**src/rtl/shift_arbiter.sv**
```systemverilog
// Two-port arbiter sharing one combinational barrel shifter, with a registered
// one-entry response buffer that carries the requester id and tag.

module barrel_shifter (
    input  logic [31:0] data,
    input  logic [31:0] amt,
    input  logic [3:0]  sel,
    output logic [31:0] result
);
    // NOTE: assigning a default before the case keeps this block free of inferred latches.
    always_comb begin
        result = '0;
        if (amt < 32'd32) begin
            unique case (sel)
                4'd2:    result = data << amt[4:0];
                4'd6:    result = data >> amt[4:0];
                4'd7:    result = $signed(data) >>> amt[4:0];
                default: result = '0;
            endcase
        end
    end
endmodule

module shift_arbiter #(
    parameter int TAG_W        = 4,
    parameter bit PRIO_A       = 1'b0,
    parameter int STARVE_LIMIT = 3
) (
    input  logic             clk,
    input  logic             rst_n,
    input  logic             a_valid,
    output logic             a_ready,
    input  logic [31:0]      a_rs1,
    input  logic [31:0]      a_rs2,
    input  logic [3:0]       a_sel,
    input  logic [TAG_W-1:0] a_tag,
    input  logic             b_valid,
    output logic             b_ready,
    input  logic [31:0]      b_rs1,
    input  logic [31:0]      b_rs2,
    input  logic [3:0]       b_sel,
    input  logic [TAG_W-1:0] b_tag,
    output logic             resp_valid,
    input  logic             resp_ready,
    output logic [31:0]      resp_result,
    output logic             resp_id,
    output logic [TAG_W-1:0] resp_tag,
    output logic             resp_err
);
    typedef enum logic {PORT_A = 1'b0, PORT_B = 1'b1} port_e;

    localparam int             CNT_W   = (STARVE_LIMIT < 1) ? 1 : $clog2(STARVE_LIMIT + 1);
    localparam logic [CNT_W-1:0] CNT_MAX = CNT_W'(STARVE_LIMIT);

    port_e            last_grant;
    port_e            grant;
    logic [CNT_W-1:0] starve_cnt;
    logic             can_accept;
    logic             handshake;
    logic             legal;
    logic [31:0]      mux_rs1;
    logic [4:0]       mux_amt;
    logic [3:0]       mux_sel;
    logic [TAG_W-1:0] mux_tag;
    logic [31:0]      shift_out;
    logic             unused_rs2_hi;

    // Only the low five bits of a shift amount are meaningful.
    assign unused_rs2_hi = ^{a_rs2[31:5], b_rs2[31:5]};

    always_comb begin
        grant = PORT_A;
        if (a_valid && b_valid) begin
            if (PRIO_A)
                grant = (starve_cnt == CNT_MAX) ? PORT_B : PORT_A;
            else
                grant = (last_grant == PORT_A) ? PORT_B : PORT_A;
        end else if (b_valid) begin
            grant = PORT_B;
        end
    end

    assign can_accept = !resp_valid || resp_ready;
    assign handshake  = can_accept && (a_valid || b_valid);
    assign a_ready    = can_accept && a_valid && (grant == PORT_A);
    assign b_ready    = can_accept && b_valid && (grant == PORT_B);

    assign mux_rs1 = (grant == PORT_B) ? b_rs1      : a_rs1;
    assign mux_amt = (grant == PORT_B) ? b_rs2[4:0] : a_rs2[4:0];
    assign mux_sel = (grant == PORT_B) ? b_sel      : a_sel;
    assign mux_tag = (grant == PORT_B) ? b_tag      : a_tag;
    assign legal   = (mux_sel == 4'd2) || (mux_sel == 4'd6) || (mux_sel == 4'd7);

    barrel_shifter u_shifter (
        .data   (mux_rs1),
        .amt    ({27'b0, mux_amt}),
        .sel    (mux_sel),
        .result (shift_out)
    );

    // Arbitration state is frozen while the response buffer is stalled.
    // NOTE: sequential state uses non-blocking assignments so every register samples pre-edge values.
    always_ff @(posedge clk or negedge rst_n) begin
        if (!rst_n) begin
            last_grant <= PORT_B;
            starve_cnt <= '0;
        end else if (can_accept) begin
            if (handshake)
                last_grant <= grant;
            if (handshake && (grant == PORT_A) && b_valid) begin
                if (starve_cnt != CNT_MAX)
                    starve_cnt <= starve_cnt + 1'b1;
            end else begin
                starve_cnt <= '0;
            end
        end
    end

    // Payload is held after drain; only resp_valid drops.
    always_ff @(posedge clk or negedge rst_n) begin
        if (!rst_n) begin
            resp_valid  <= 1'b0;
            resp_result <= '0;
            resp_id     <= 1'b0;
            resp_tag    <= '0;
            resp_err    <= 1'b0;
        end else if (handshake) begin
            resp_valid  <= 1'b1;
            resp_result <= legal ? shift_out : 32'd0;
            resp_id     <= (grant == PORT_B);
            resp_tag    <= mux_tag;
            resp_err    <= !legal;
        end else if (resp_ready) begin
            resp_valid  <= 1'b0;
        end
    end
endmodule

```
**config.mk**
```make
export PLATFORM = asap7
export DESIGN_NAME = shift_arbiter
export DESIGN_NICKNAME = d
export VERILOG_FILES = /design/src/rtl/shift_arbiter.sv
export SDC_FILE = /design/constraint.sdc
export NUM_CORES = 1
export LEC_CHECK = 0
export BUFFER_PORTS_ARGS = -buffer_cell BUFx2_ASAP7_75t_R
export CAP_MARGIN = 20
export CORE_MARGIN = 1.2
export CORE_UTILIZATION = 61
export CORNER = WC
export DETAILED_ROUTE_END_ITERATION = 8
export HOLD_SLACK_MARGIN = 15.0
export PLACE_DENSITY = 0.92
export SLEW_MARGIN = 40
export SYNTH_ARGS = -nofsm -noshare
export SYNTH_HDL_FRONTEND = slang
export SYNTH_HIERARCHICAL = 1
export SYNTH_MINIMUM_KEEP_SIZE = 0
export SYNTH_SLANG_ARGS = --single-unit
```
**constraint.sdc**
```tcl
# times in ps, capacitances in fF
create_clock -name clk -period 1420 [get_ports clk]
set_input_delay 284 -clock clk [delete_from_list [all_inputs] [get_ports clk]]
set_output_delay 284 -clock clk [all_outputs]
set_load 2 [all_outputs]
```
# ---- Word level (Yosys, flattened, before mapping)
# Index checks and enable logic that the tools add are counted.
dict set report word_totals {
  ram_bits 0
  regBits 40
  latch_bits 0
  in_bits 149
  mem_count 0
  wordCells 40
  romBits 0
  output_inout_bits 41
}
dict set report classes {
  eq_ne 3
  n_mux 12
  addsub 0
  bitwise 1
  mul 0
  shift 3
  n_reduce_logical 14
  order_cmp 1
  div 0
}
# cell count
set ops {}
lappend ops {{$mux W32} 3}
lappend ops {{$pmux W32 S3} 1}
lappend ops {{$shl A32 B5 Y32} 1}
lappend ops {{$shr A32 B5 Y32} 1}
lappend ops {{$sshr A32 B5 Y32} 1}
lappend ops {{$eq A4 B3 Y1 const B} 2}
lappend ops {{$mux W4} 2}
lappend ops {{$logic_and A1 B1 Y1} 6}
lappend ops {{$lt A5 B6 Y1 const B} 1}
lappend ops {{$mux W1} 5}
lappend ops {{$mux W5} 1}
lappend ops {{$eq A4 B2 Y1 const B} 1}
lappend ops {{$logic_or A1 B1 Y1} 4}
lappend ops {{$logic_not A1 Y1} 2}
lappend ops {{$reduce_and A2 Y1} 1}
lappend ops {{$reduce_bool A2 Y1} 1}
lappend ops {{$not A1 Y1} 1}

# ---- Logic depth before layout (Yosys ltp)
# Gate-level depths: netlist of the first run.
dict set report logic_depth {
  ltp_word 7
  ltp_mapped 18
  mapped_depth_nobuf 12
}

# ---- By module
# Netlist of the first run, hierarchy kept.
# module cells_each area_each_um2 n_inst
set modules_own_cells {}
lappend modules_own_cells {barrel_shifter 647 67.753 1}
lappend modules_own_cells {shift_arbiter 283 35.677 1}

# ---- Least setup slack after synthesis of the first run
# OpenSTA, ideal clock, no wires.
dict set report synth_path {
  path_type {input port to flip-flop}
  start {input a_valid}
  end {register resp_result[16]}
  required_ps 1387.0
  setup_time_ps 33.0
  n_path_buf 5
  path_stages 16
  t_arrival_ps 890.9
  setup_slack_ps 496.1
  path_cell_list {INVx3 OAI21x1 BUFx2 BUFx2 AO21x1 BUFx4f INVx1 AND2x2 BUFx2 AO22x1 AO221x1 OR3x1 OA211x2 AOI21x1 AO32x1 BUFx3}
}
dict set report synth_between {
  elab_chain_len 7
  word_cells_on_any_way 19
  cone_classes {order compare: 1; eq/ne: 3; shift: 3; mux: 7; reduce/logical: 5}
}
# element line_no
set synth_rtl {}
lappend synth_rtl {{start: declaration} 31} ;# input logic a_valid,
lappend synth_rtl {{$logic_and A1 B1 Y1 (*)} 73} ;# if (a_valid && b_valid) begin
lappend synth_rtl {{$mux W1 (*)} 73}
lappend synth_rtl {{$mux W5 (*)} 89} ;# assign mux_amt = (grant == PORT_B) ? b_rs2[4:0] : a_rs2[4:0];
lappend synth_rtl {{via mux_amt[0]} 62} ;# logic [4:0] mux_amt;
lappend synth_rtl {{$sshr A32 B5 Y32 (tied with other cells)} 17} ;# 4'd7: result = $signed(data) >>> amt[4:0];
lappend synth_rtl {{$pmux W32 S3} 14} ;# unique case (sel)
lappend synth_rtl {{$mux W32 (*)} 13} ;# if (amt < 32'd32) begin
lappend synth_rtl {{via shift_out[16]} 65} ;# logic [31:0] shift_out;
lappend synth_rtl {{$mux W32 (*)} 129} ;# resp_result <= legal ? shift_out : 32'd0;
lappend synth_rtl {{end signal: assignment} 129}
lappend synth_rtl {{end: declaration} 45} ;# output logic [31:0] resp_result,
# Mark *: on every way through the listed nets, which the timed path passes. The rest lies on a longest branch.
# A chain may end at the register's enable or synchronous reset.

# ---- Worst setup path after layout of the first run
dict set report layout_path {
  start {input a_valid}
  end {register resp_result[4]}
}
# Same word-level chain as after synthesis.

==> impl_metrics.toml, run 1 <==
[yosys]
synth_compound_area_share_pct = 48.9
synth_adder_area_share_pct = 0
syn_inst = 930
syn_avg_cell_area_um2 = 0.111
ys_warn_count = 33
ys_ff_latch = 40
yosysTopAreaCellShare_pct = 14.7
synth_xor_area_share_pct = 0
ys_types = 41
synth-simple-area-share_pct = 22.4
yosys.area.top_type = "DFFASRHQNx1"
synthTopCellsByArea = "DFFASRHQNx1, AO21x1, AND2x2"
syn_area_um2 = 103
ys_seq_area_share_pct = 14.7
synth_comb_area_leader = "compound AO/OA/AOI/OAI gates"

[worst_setup_path]
path_buf_inv = 7
cp.required_ps = 1494
cp_max_fo = 23
crit_type = "input port to register"
critPathMostFrequentCell = "BUFx3"
critPathCaptureType = "register"
crit_slowest_cell = "OA211x2"
start_kind = "input port"
crit_family = "compound AO/OA/AOI/OAI gates"
critPathMaxStageDelay_ps = 71
crit_chain = "BUFx2 > INVx3 > OAI21x1 > BUFx3 > BUFx3 > AO21x2 > BUFx3 > BUFx12 > BUFx10 > NOR2x1 > OA211x2 > AO21x1 > OR3x1 > OA211x2 > AND2x2 > OA21x2 > AO32x1"
arrival_ps = 1043

[timing]
post-route-min-period_ps = 968
rsz0062_at_grt = "false"
finalCritPeriodShare_pct = 68.2
relSlewSlack_pct = 40.9
setup_tns_ps = 0
setup_viol = 0
fmax_ghz = 1.03
finClkSkew_ps = 4.25
slew_viol_final = 0
finalHoldViolCount = 0
worstMarginPinSlew_ps = 189

[clock_network]
cts_resized = 0
cts_setup_buffers = 0
clkTransAtPathRegs_ps = 34
clk_latency_ps = 81
cts.path.max_buffers = 2
hold_buffers = 0
cts_tree = "built"
cts_root_buf = "BUFx4"
cts_inserted_buffers = 5
clock_sinks = 40
ctsHtreeMaxLevel = 2

[floorplan]
dieHeight_um = 15.4
io_pins = 190
core_um2 = 164
start_util_pct = 62.9
row_count = 47
die_width_um = 15.4
dieArea_um2 = 238

[power]
power.share.switching_pct = 46.3
vdd_ir_drop_max_mv = 0.367
p_sw_uw = 60.1
pwr-share-comb_pct = 71.3
power.leakage_uw = 1.20
p_total_uw = 130
pwr-share-seq_pct = 13.4
powerDensity_nw_per_um2 = 1140
clkPwrFrac_pct = 15.3
internal_power_uw = 68.4

[finish]
final_cells = 1151
final_cell_mix = "BUFx2, AO21x1, INVx1, AND2x2, OA211x2"
final_core_util_pct = 69.3
fin_area_um2 = 114
layout_commonest_cell = "BUFx2"
nets = 1205
drive_above_1_share_pct = 39.8
syn2layout_area_growth_pct = 10.2
diodes = 0

[global_routing]
grt_pass1_vias = 8300
grt_usage_pct = 13.0
grt_pass1_wl_um = 4110
gr-total-overflow = 0
grt_max_degree = 40

[drt]
drc_errors = 0
firstDrtPassIters = 5
ant_nets = 0
vias = 9607
drtIter0Drc = 367
avgViaCountPerCell = 8.35
routed_wl_um = 2700
wl_per_cell_um = 2.34

[placement]
hpwl_um = 2200
io_buffer_count = 135
placed_cell_area_um2 = 112
place_congestion = 0.717
placed_cells = 1137

[outcome]
status = "finished clean"

[min_path]
holdCritPathClass = "register to register"

[run]
drv_cap = 0
## power by group through the flow
stage	sequential (µW)	combinational (µW)	clock (µW)
after floorplan	17.7	77.3	0
after global placement	17.8	86.7	0
after detailed placement	17.8	89.6	0
after CTS	17.3	89.6	19.8
after global routing	17.4	95.3	20.8
final	17.3	92.5	19.9
## synth_stat cells
| cell | n |
|---|---|
| AOI22x1 | 10 |
| BUFx4f | 3 |
| INVx1 | 90 |
| OR4x1 | 9 |
| AO21x1 | 99 |
| AO22x1 | 34 |
| TIELOx1 | 1 |
| BUFx6f | 5 |
| BUFx3 | 38 |
| AND3x4 | 1 |
| NOR3x1 | 2 |
| OA221x2 | 1 |
| AND3x1 | 20 |
| AO21x2 | 2 |
| AND4x1 | 6 |
| OAI22x1 | 4 |
| OA222x2 | 1 |
| OA21x2 | 55 |
| OR5x1 | 3 |
| OA33x2 | 2 |
| OA211x2 | 58 |
| OA22x2 | 7 |
| NAND2x1 | 57 |
| AOI221x1 | 19 |
| NOR2x1 | 30 |
| DFFASRHQNx1 | 40 |
| INVx2 | 2 |
| AOI21x1 | 27 |
| BUFx12f | 4 |
| OA31x2 | 2 |
| INVx3 | 1 |
| OR3x1 | 30 |
| AO221x1 | 22 |
| AND2x2 | 78 |
| AOI211x1 | 21 |
| BUFx2 | 67 |
| AO222x2 | 4 |
| TIEHIx1 | 1 |
| OAI21x1 | 14 |
| AO32x1 | 38 |
| OR2x2 | 22 |
## kinds of logic after synthesis
| kind of cell | count (synthesis) |
|---|---|
| AOI/OAI and AO/OA | 420 |
| and+or+nand+nor | 258 |
| buffers and inverters | 210 |
| other | 2 |
| DFF | 40 |
## layer usage
metal	track usage, %	vias to the layer above	routed length [µm]
M2	28.1	4947	801
M5	3.70	2	129
M4	4.45	138	465
M1	-	3591	-
M3	26.4	929	1300
M7	0	-	0
M6	0	0	0
## per-stage QoR
| stage | worst slack, ps | hold slack, ps |
|---|---|---|
| 2_1_floorplan | 496 | 80.4 |
| 3_3_place_gp | 315 | 83.2 |
| 3_5_place_dp | 365 | 84.2 |
| 4_1_cts | 453 | 83.8 |
| 5_1_grt | 432 | 87.9 |
| 6_report | 452 | 82.9 |
## layout make-up
type / count / area, µm²
sequential: 40 / 15.2
tap: 94 / 2.74
multi-input combinational: 678 / 73.8
timing repair buffer: 171 / 14.1
tie: 67 / 2.93
fill: 801 / 50.5
inverter: 93 / 4.14
clock buffer: 8 / 1.09
## worst paths after layout
check | end | from | slack [ps] | cells past startpoint
max reg2reg | resp_result[4] | last_grant | 567 | 15
min in group asynchronous | resp_tag[3] | rst_n | 184 | 1
max in group asynchronous | resp_result[28] | rst_n | 1094 | 4
max | resp_result[4] | a_valid | 452 | 17
min reg2reg | resp_err | resp_err | 83 | 1
min | resp_err | resp_err | 83 | 1
## sequential cells by signal, indices dropped and copies added (netlist names)
signal	flops
resp_err	1
resp_id	1
last_grant	1
resp_tag	4
resp_result	32
resp_valid	1
Power figures use the tool's default switching activity.
==> run 2, diff against run 1 <==
- CORE_UTILIZATION: 61 -> 57
- PLACE_DENSITY: 0.92 -> 0.88
- clock period: 1420 -> 928 ps (I/O delays scaled with it)
==> run 2 against run 1 <==
Worst hold slack better by 0.14 ps. Non-clock buffer count is 6 lower. Clock skew is 0.24 ps higher. Combinational power is 49% higher. Global-route usage is 0.34 points lower. Die area is 5.9% higher. First-iteration DRC count is 10% lower. Power is 45% higher. Critical path depth is 3 lower. Sequential cell count stayed put. Largest cell class unchanged.
==> impl_metrics.toml, run 2 (synthesized netlist as in run 1, its figures left out) <==
[outcome]
status = "finished clean"

[run]
drv_cap = 0

[global_routing]
gr-total-overflow = 0
grt_usage_pct = 12.6
grt_pass1_vias = 8393
grt_pass1_wl_um = 4150
grt_max_degree = 40

[drt]
wl_per_cell_um = 2.34
avgViaCountPerCell = 8.26
firstDrtPassIters = 4
drtIter0Drc = 330
vias = 9493
wl_m3_um = 1290
m4_length_um = 466
drc_errors = 0
routed_wl_um = 2690
ant_nets = 0
m2Wirelength_um = 826

[finish]
syn2layout_area_growth_pct = 8.43
layout_commonest_cell = "BUFx2"
fillers = 993
final_core_util_pct = 63.3
seq_area_um2 = 15.2
top_regs = "resp_result: 32 flops, resp_tag: 4 flops"
final_cell_mix = "BUFx2, AO21x1, INVx1, AND2x2, OA211x2"
largest_reg_flops = 32
nets = 1199
regMostFlops = "resp_result"
multi_input_area_um2 = 73.8
drive_above_1_share_pct = 39.5
diodes = 0

[clock_network]
cts_resized = 0
cts.path.max_buffers = 2
clock_sinks = 40
ctsHtreeMaxLevel = 2
clkTransAtPathRegs_ps = 33
cts_inserted_buffers = 5
hold_buffers = 0
cts_setup_buffers = 0
cts_root_buf = "BUFx4"
clk_latency_ps = 81
cts_tree = "built"

[timing]
hold_slack_ps = 83.0
finClkSkew_ps = 4.49
rsz0062_at_grt = "false"
worstMarginPinSlew_ps = 174
slew_viol_final = 0
relSlewSlack_pct = 45.7
setup_viol = 0
finalCritPeriodShare_pct = 87.2
post-route-min-period_ps = 809
setup_tns_ps = 0
finalHoldViolCount = 0
fmax_ghz = 1.24

[floorplan]
start_util_pct = 58.4
dieArea_um2 = 252
row_count = 49
die_width_um = 15.9
core_um2 = 177
io_pins = 190
dieHeight_um = 15.9

[min_path]
timing.hold.worst.start = "resp_tag[2]"
worstHoldPathCells = 1
holdCritPathClass = "register to register"
hold_path_end = "resp_tag[2]"

[worst_setup_path]
crit_type = "input port to register"
arrival_ps = 862
worstRegToRegCells = 12
cp_max_fo = 30
cp.required_ps = 980
reg2reg_to = "resp_result[22]"
r2r_start = "last_grant"
start_kind = "input port"
r2r_slack_ps = 144
critPathCaptureType = "register"

[power]
power.leakage_uw = 1.16
vdd_ir_drop_max_mv = 0.566
powerDensity_nw_per_um2 = 1680

[placement]
io_buffer_count = 135
place_congestion = 0.685
hpwl_um = 2210
-- run 2: report_power, final --
group          internal (µW)  total [µW]  switching (µW)
Combinational           59.2         138            77.7
Clock                   12.1        24.1            12.0
Sequential              25.5        26.5           0.925
Total                   96.7         189            90.6
-- run 2: worst max-delay path by stage --
stage	cells past startpoint	start	endpoint
after global routing	14	a_valid	resp_result[22]
final	14	a_valid	resp_result[22]
after floorplan	16	a_valid	resp_result[16]
after detailed placement	14	a_valid	resp_result[22]
after global placement	14	a_valid	resp_result[22]
after CTS	14	a_valid	resp_result[22]
-- run 2: layer usage --
metal	up-vias	GRT usage (%)	share of wire, %
M1	3579	-	-
M2	4865	28.4	31
M3	911	25.4	48
M4	136	4.24	17
M5	2	3.25	4.0
M6	0	0	0.074
M7	-	0	0
-- run 2: layout make-up --
type | count | area share, %
multi-input combinational | 678 | 65.8
sequential | 40 | 13.5
tap | 98 | 2.55
tie | 67 | 2.61
clock buffer | 8 | 0.741
timing repair buffer | 165 | 11.1
inverter | 93 | 3.69
-- run 2: per-stage QoR --
stage                     std cells  total power [µW]  setup WS [ps]  instance area, µm²
after floorplan                 995               145            103                 106
after global placement         1139               160           44.7                 111
after detailed placement       1139               162           40.3                 111
after CTS                      1147               185            129                 112
after global routing           1149               195            103                 112
final                          1149               189            119                 112
-- run 2: worst max-delay path, cell delays in order --
cell and delay, ps:
BUFx2 36, INVx3 20, OA21x2 58, BUFx2 95, AND2x2 55, AO21x1 48, INVx1 37, OA21x2 45
AO22x1 39, AO221x1 58, OA31x2 46, OA211x2 59, AOI211x1 25, AO32x1 44
==> run 3, diff against run 2 <==
- CELL_PAD_IN_SITES_DETAIL_PLACEMENT: not set -> 0
- CELL_PAD_IN_SITES_GLOBAL_PLACEMENT: not set -> 1
- CORE_MARGIN: 1.2 -> 2
- CORE_UTILIZATION: 57 -> 43
- HOLD_SLACK_MARGIN: 15.0 -> 3.0
- PLACE_DENSITY: 0.88 -> 0.87
==> run 3 against run 2 <==
Cell count up 1.7%. Design area rose by 0.85%. Largest power group unchanged. Die area rose by 51%.
==> impl_metrics.toml, run 3 (synthesized netlist as in run 1, its figures left out) <==
[outcome]
status = "finished clean"

[placement]
place_congestion = 0.659
hpwl_um = 2480
io_buffer_count = 135
placed_cells = 1158

[drt]
drc_errors = 0
wl_m3_um = 1350
m2Wirelength_um = 1120
firstDrtPassIters = 4
routed_wl_um = 2990
ant_nets = 0
avgViaCountPerCell = 8.15
m4_length_um = 412
vias = 9517
wl_per_cell_um = 2.56
drtIter0Drc = 326

[worst_setup_path]
crit_type = "input port to register"
r2r_slack_ps = 149
worstRegToRegCells = 12
reg2reg_to = "resp_result[8]"
arrival_ps = 859
critPathCaptureType = "register"
cp_max_fo = 30
r2r_start = "last_grant"
cp.required_ps = 979
start_kind = "input port"

[clock_network]
clock_sinks = 40
cts_root_buf = "BUFx4"
hold_buffers = 0
cts.path.max_buffers = 2
clk_latency_ps = 79
cts_resized = 0
ctsHtreeMaxLevel = 2
clkTransAtPathRegs_ps = 32
cts_tree = "built"
cts_inserted_buffers = 5
cts_setup_buffers = 0

[timing]
finalCritPeriodShare_pct = 87.0
hold_slack_ps = 83.2
post-route-min-period_ps = 807
setup_viol = 0
fmax_ghz = 1.24
finalHoldViolCount = 0
setup_tns_ps = 0
finClkSkew_ps = 4.77
slew_viol_final = 0
relSlewSlack_pct = 41.4
rsz0062_at_grt = "false"
worstMarginPinSlew_ps = 187

[global_routing]
grt_pass1_vias = 8162
gr-total-overflow = 0
grt_usage_pct = 8.94
grt_max_degree = 39
grt_pass1_wl_um = 4490

[finish]
seq_area_um2 = 15.2
diodes = 0
layout_commonest_cell = "BUFx2"
largest_reg_flops = 32
final_core_util_pct = 48.4
fillers = 1350
multi_input_area_um2 = 73.8
final_cells = 1168
drive_above_1_share_pct = 39.8
regMostFlops = "resp_result"
top_regs = "resp_result: 32 flops, resp_tag: 4 flops"
final_cell_mix = "BUFx2, AO21x1, INVx1, AND2x2, OA211x2"
syn2layout_area_growth_pct = 9.35
nets = 1204

[min_path]
timing.hold.worst.start = "resp_tag[2]"
worstHoldPathCells = 1
holdCritPathClass = "register to register"
hold_path_end = "resp_tag[2]"

[floorplan]
dieArea_um2 = 381
core_um2 = 234
row_count = 56
io_pins = 190
dieHeight_um = 19.5
start_util_pct = 44.3
die_width_um = 19.5

[power]
vdd_ir_drop_max_mv = 0.983
pwr-share-seq_pct = 14.0
internal_power_uw = 97.3
clkPwrFrac_pct = 12.5
p_sw_uw = 91.3
power.leakage_uw = 1.17
pwr-share-comb_pct = 73.6
power.share.switching_pct = 48.1
powerDensity_nw_per_um2 = 1680

[run]
drv_cap = 0
==> run 3: changes by cell type in the layout (fill, tap and decap cells not counted), sizes merged <==
cell / previous run / this run
BUF: 173 / 178
==> run 3: worst max-delay path by stage <==
stage / from / to / slack [ps] / cells past startpoint
2_1_floorplan: a_valid / resp_result[16] / 103 / 16
3_3_place_gp: a_valid / resp_result[8] / 41 / 14
3_5_place_dp: a_valid / resp_result[22] / 36 / 14
4_1_cts: a_valid / resp_result[22] / 125 / 14
5_1_grt: a_valid / resp_result[8] / 99 / 14
6_report: a_valid / resp_result[8] / 121 / 14
==> run 3: worst max-delay path: stages <==
cell and delay (ps):
BUFx2 35, INVx3 19, OA21x2 59, BUFx2 95, AND2x2 55, AO21x1 37, NAND2x1 31, OA211x2 63
AO21x1 34, AO221x1 56, OA211x2 55, OA21x2 40, AOI211x1 31, AO32x1 50
==> run 3: layout make-up <==
cell class	instances	share of cell area, %
Sequential cell	40	13.4
Multi-Input combinational cell	678	65.2
Tie cell	67	2.59
Tap cell	112	2.89
Clock buffer	8	0.735
Timing Repair Buffer	170	11.5
Inverter	93	3.66
==> run 3: through the flow <==
| step | instance area, µm² | setup WS, ps | total power, µW |
|---|---|---|---|
| 2_1_floorplan | 106 | 103 | 145 |
| 3_3_place_gp | 112 | 41.1 | 163 |
| 3_5_place_dp | 112 | 35.9 | 164 |
| 4_1_cts | 113 | 125 | 188 |
| 5_1_grt | 113 | 98.6 | 197 |
| 6_report | 113 | 121 | 190 |
==> run 3: power by group through the flow <==
stage	clock, µW	sequential [µW]	combinational [µW]
2_1_floorplan	0	27.1	118
3_3_place_gp	0	27.2	136
3_5_place_dp	0	27.2	137
4_1_cts	24.2	26.5	137
5_1_grt	25.3	26.5	145
6_report	23.7	26.5	140
==> run 3: per-layer routing <==
layer	track usage (%)	share of wire, %	vias up
M1	-	-	3589
M2	21.4	37	5047
M3	17.0	45	800
M4	2.77	14	79
M5	2.28	3.5	2
M6	0	0	0
M7	0	0	-
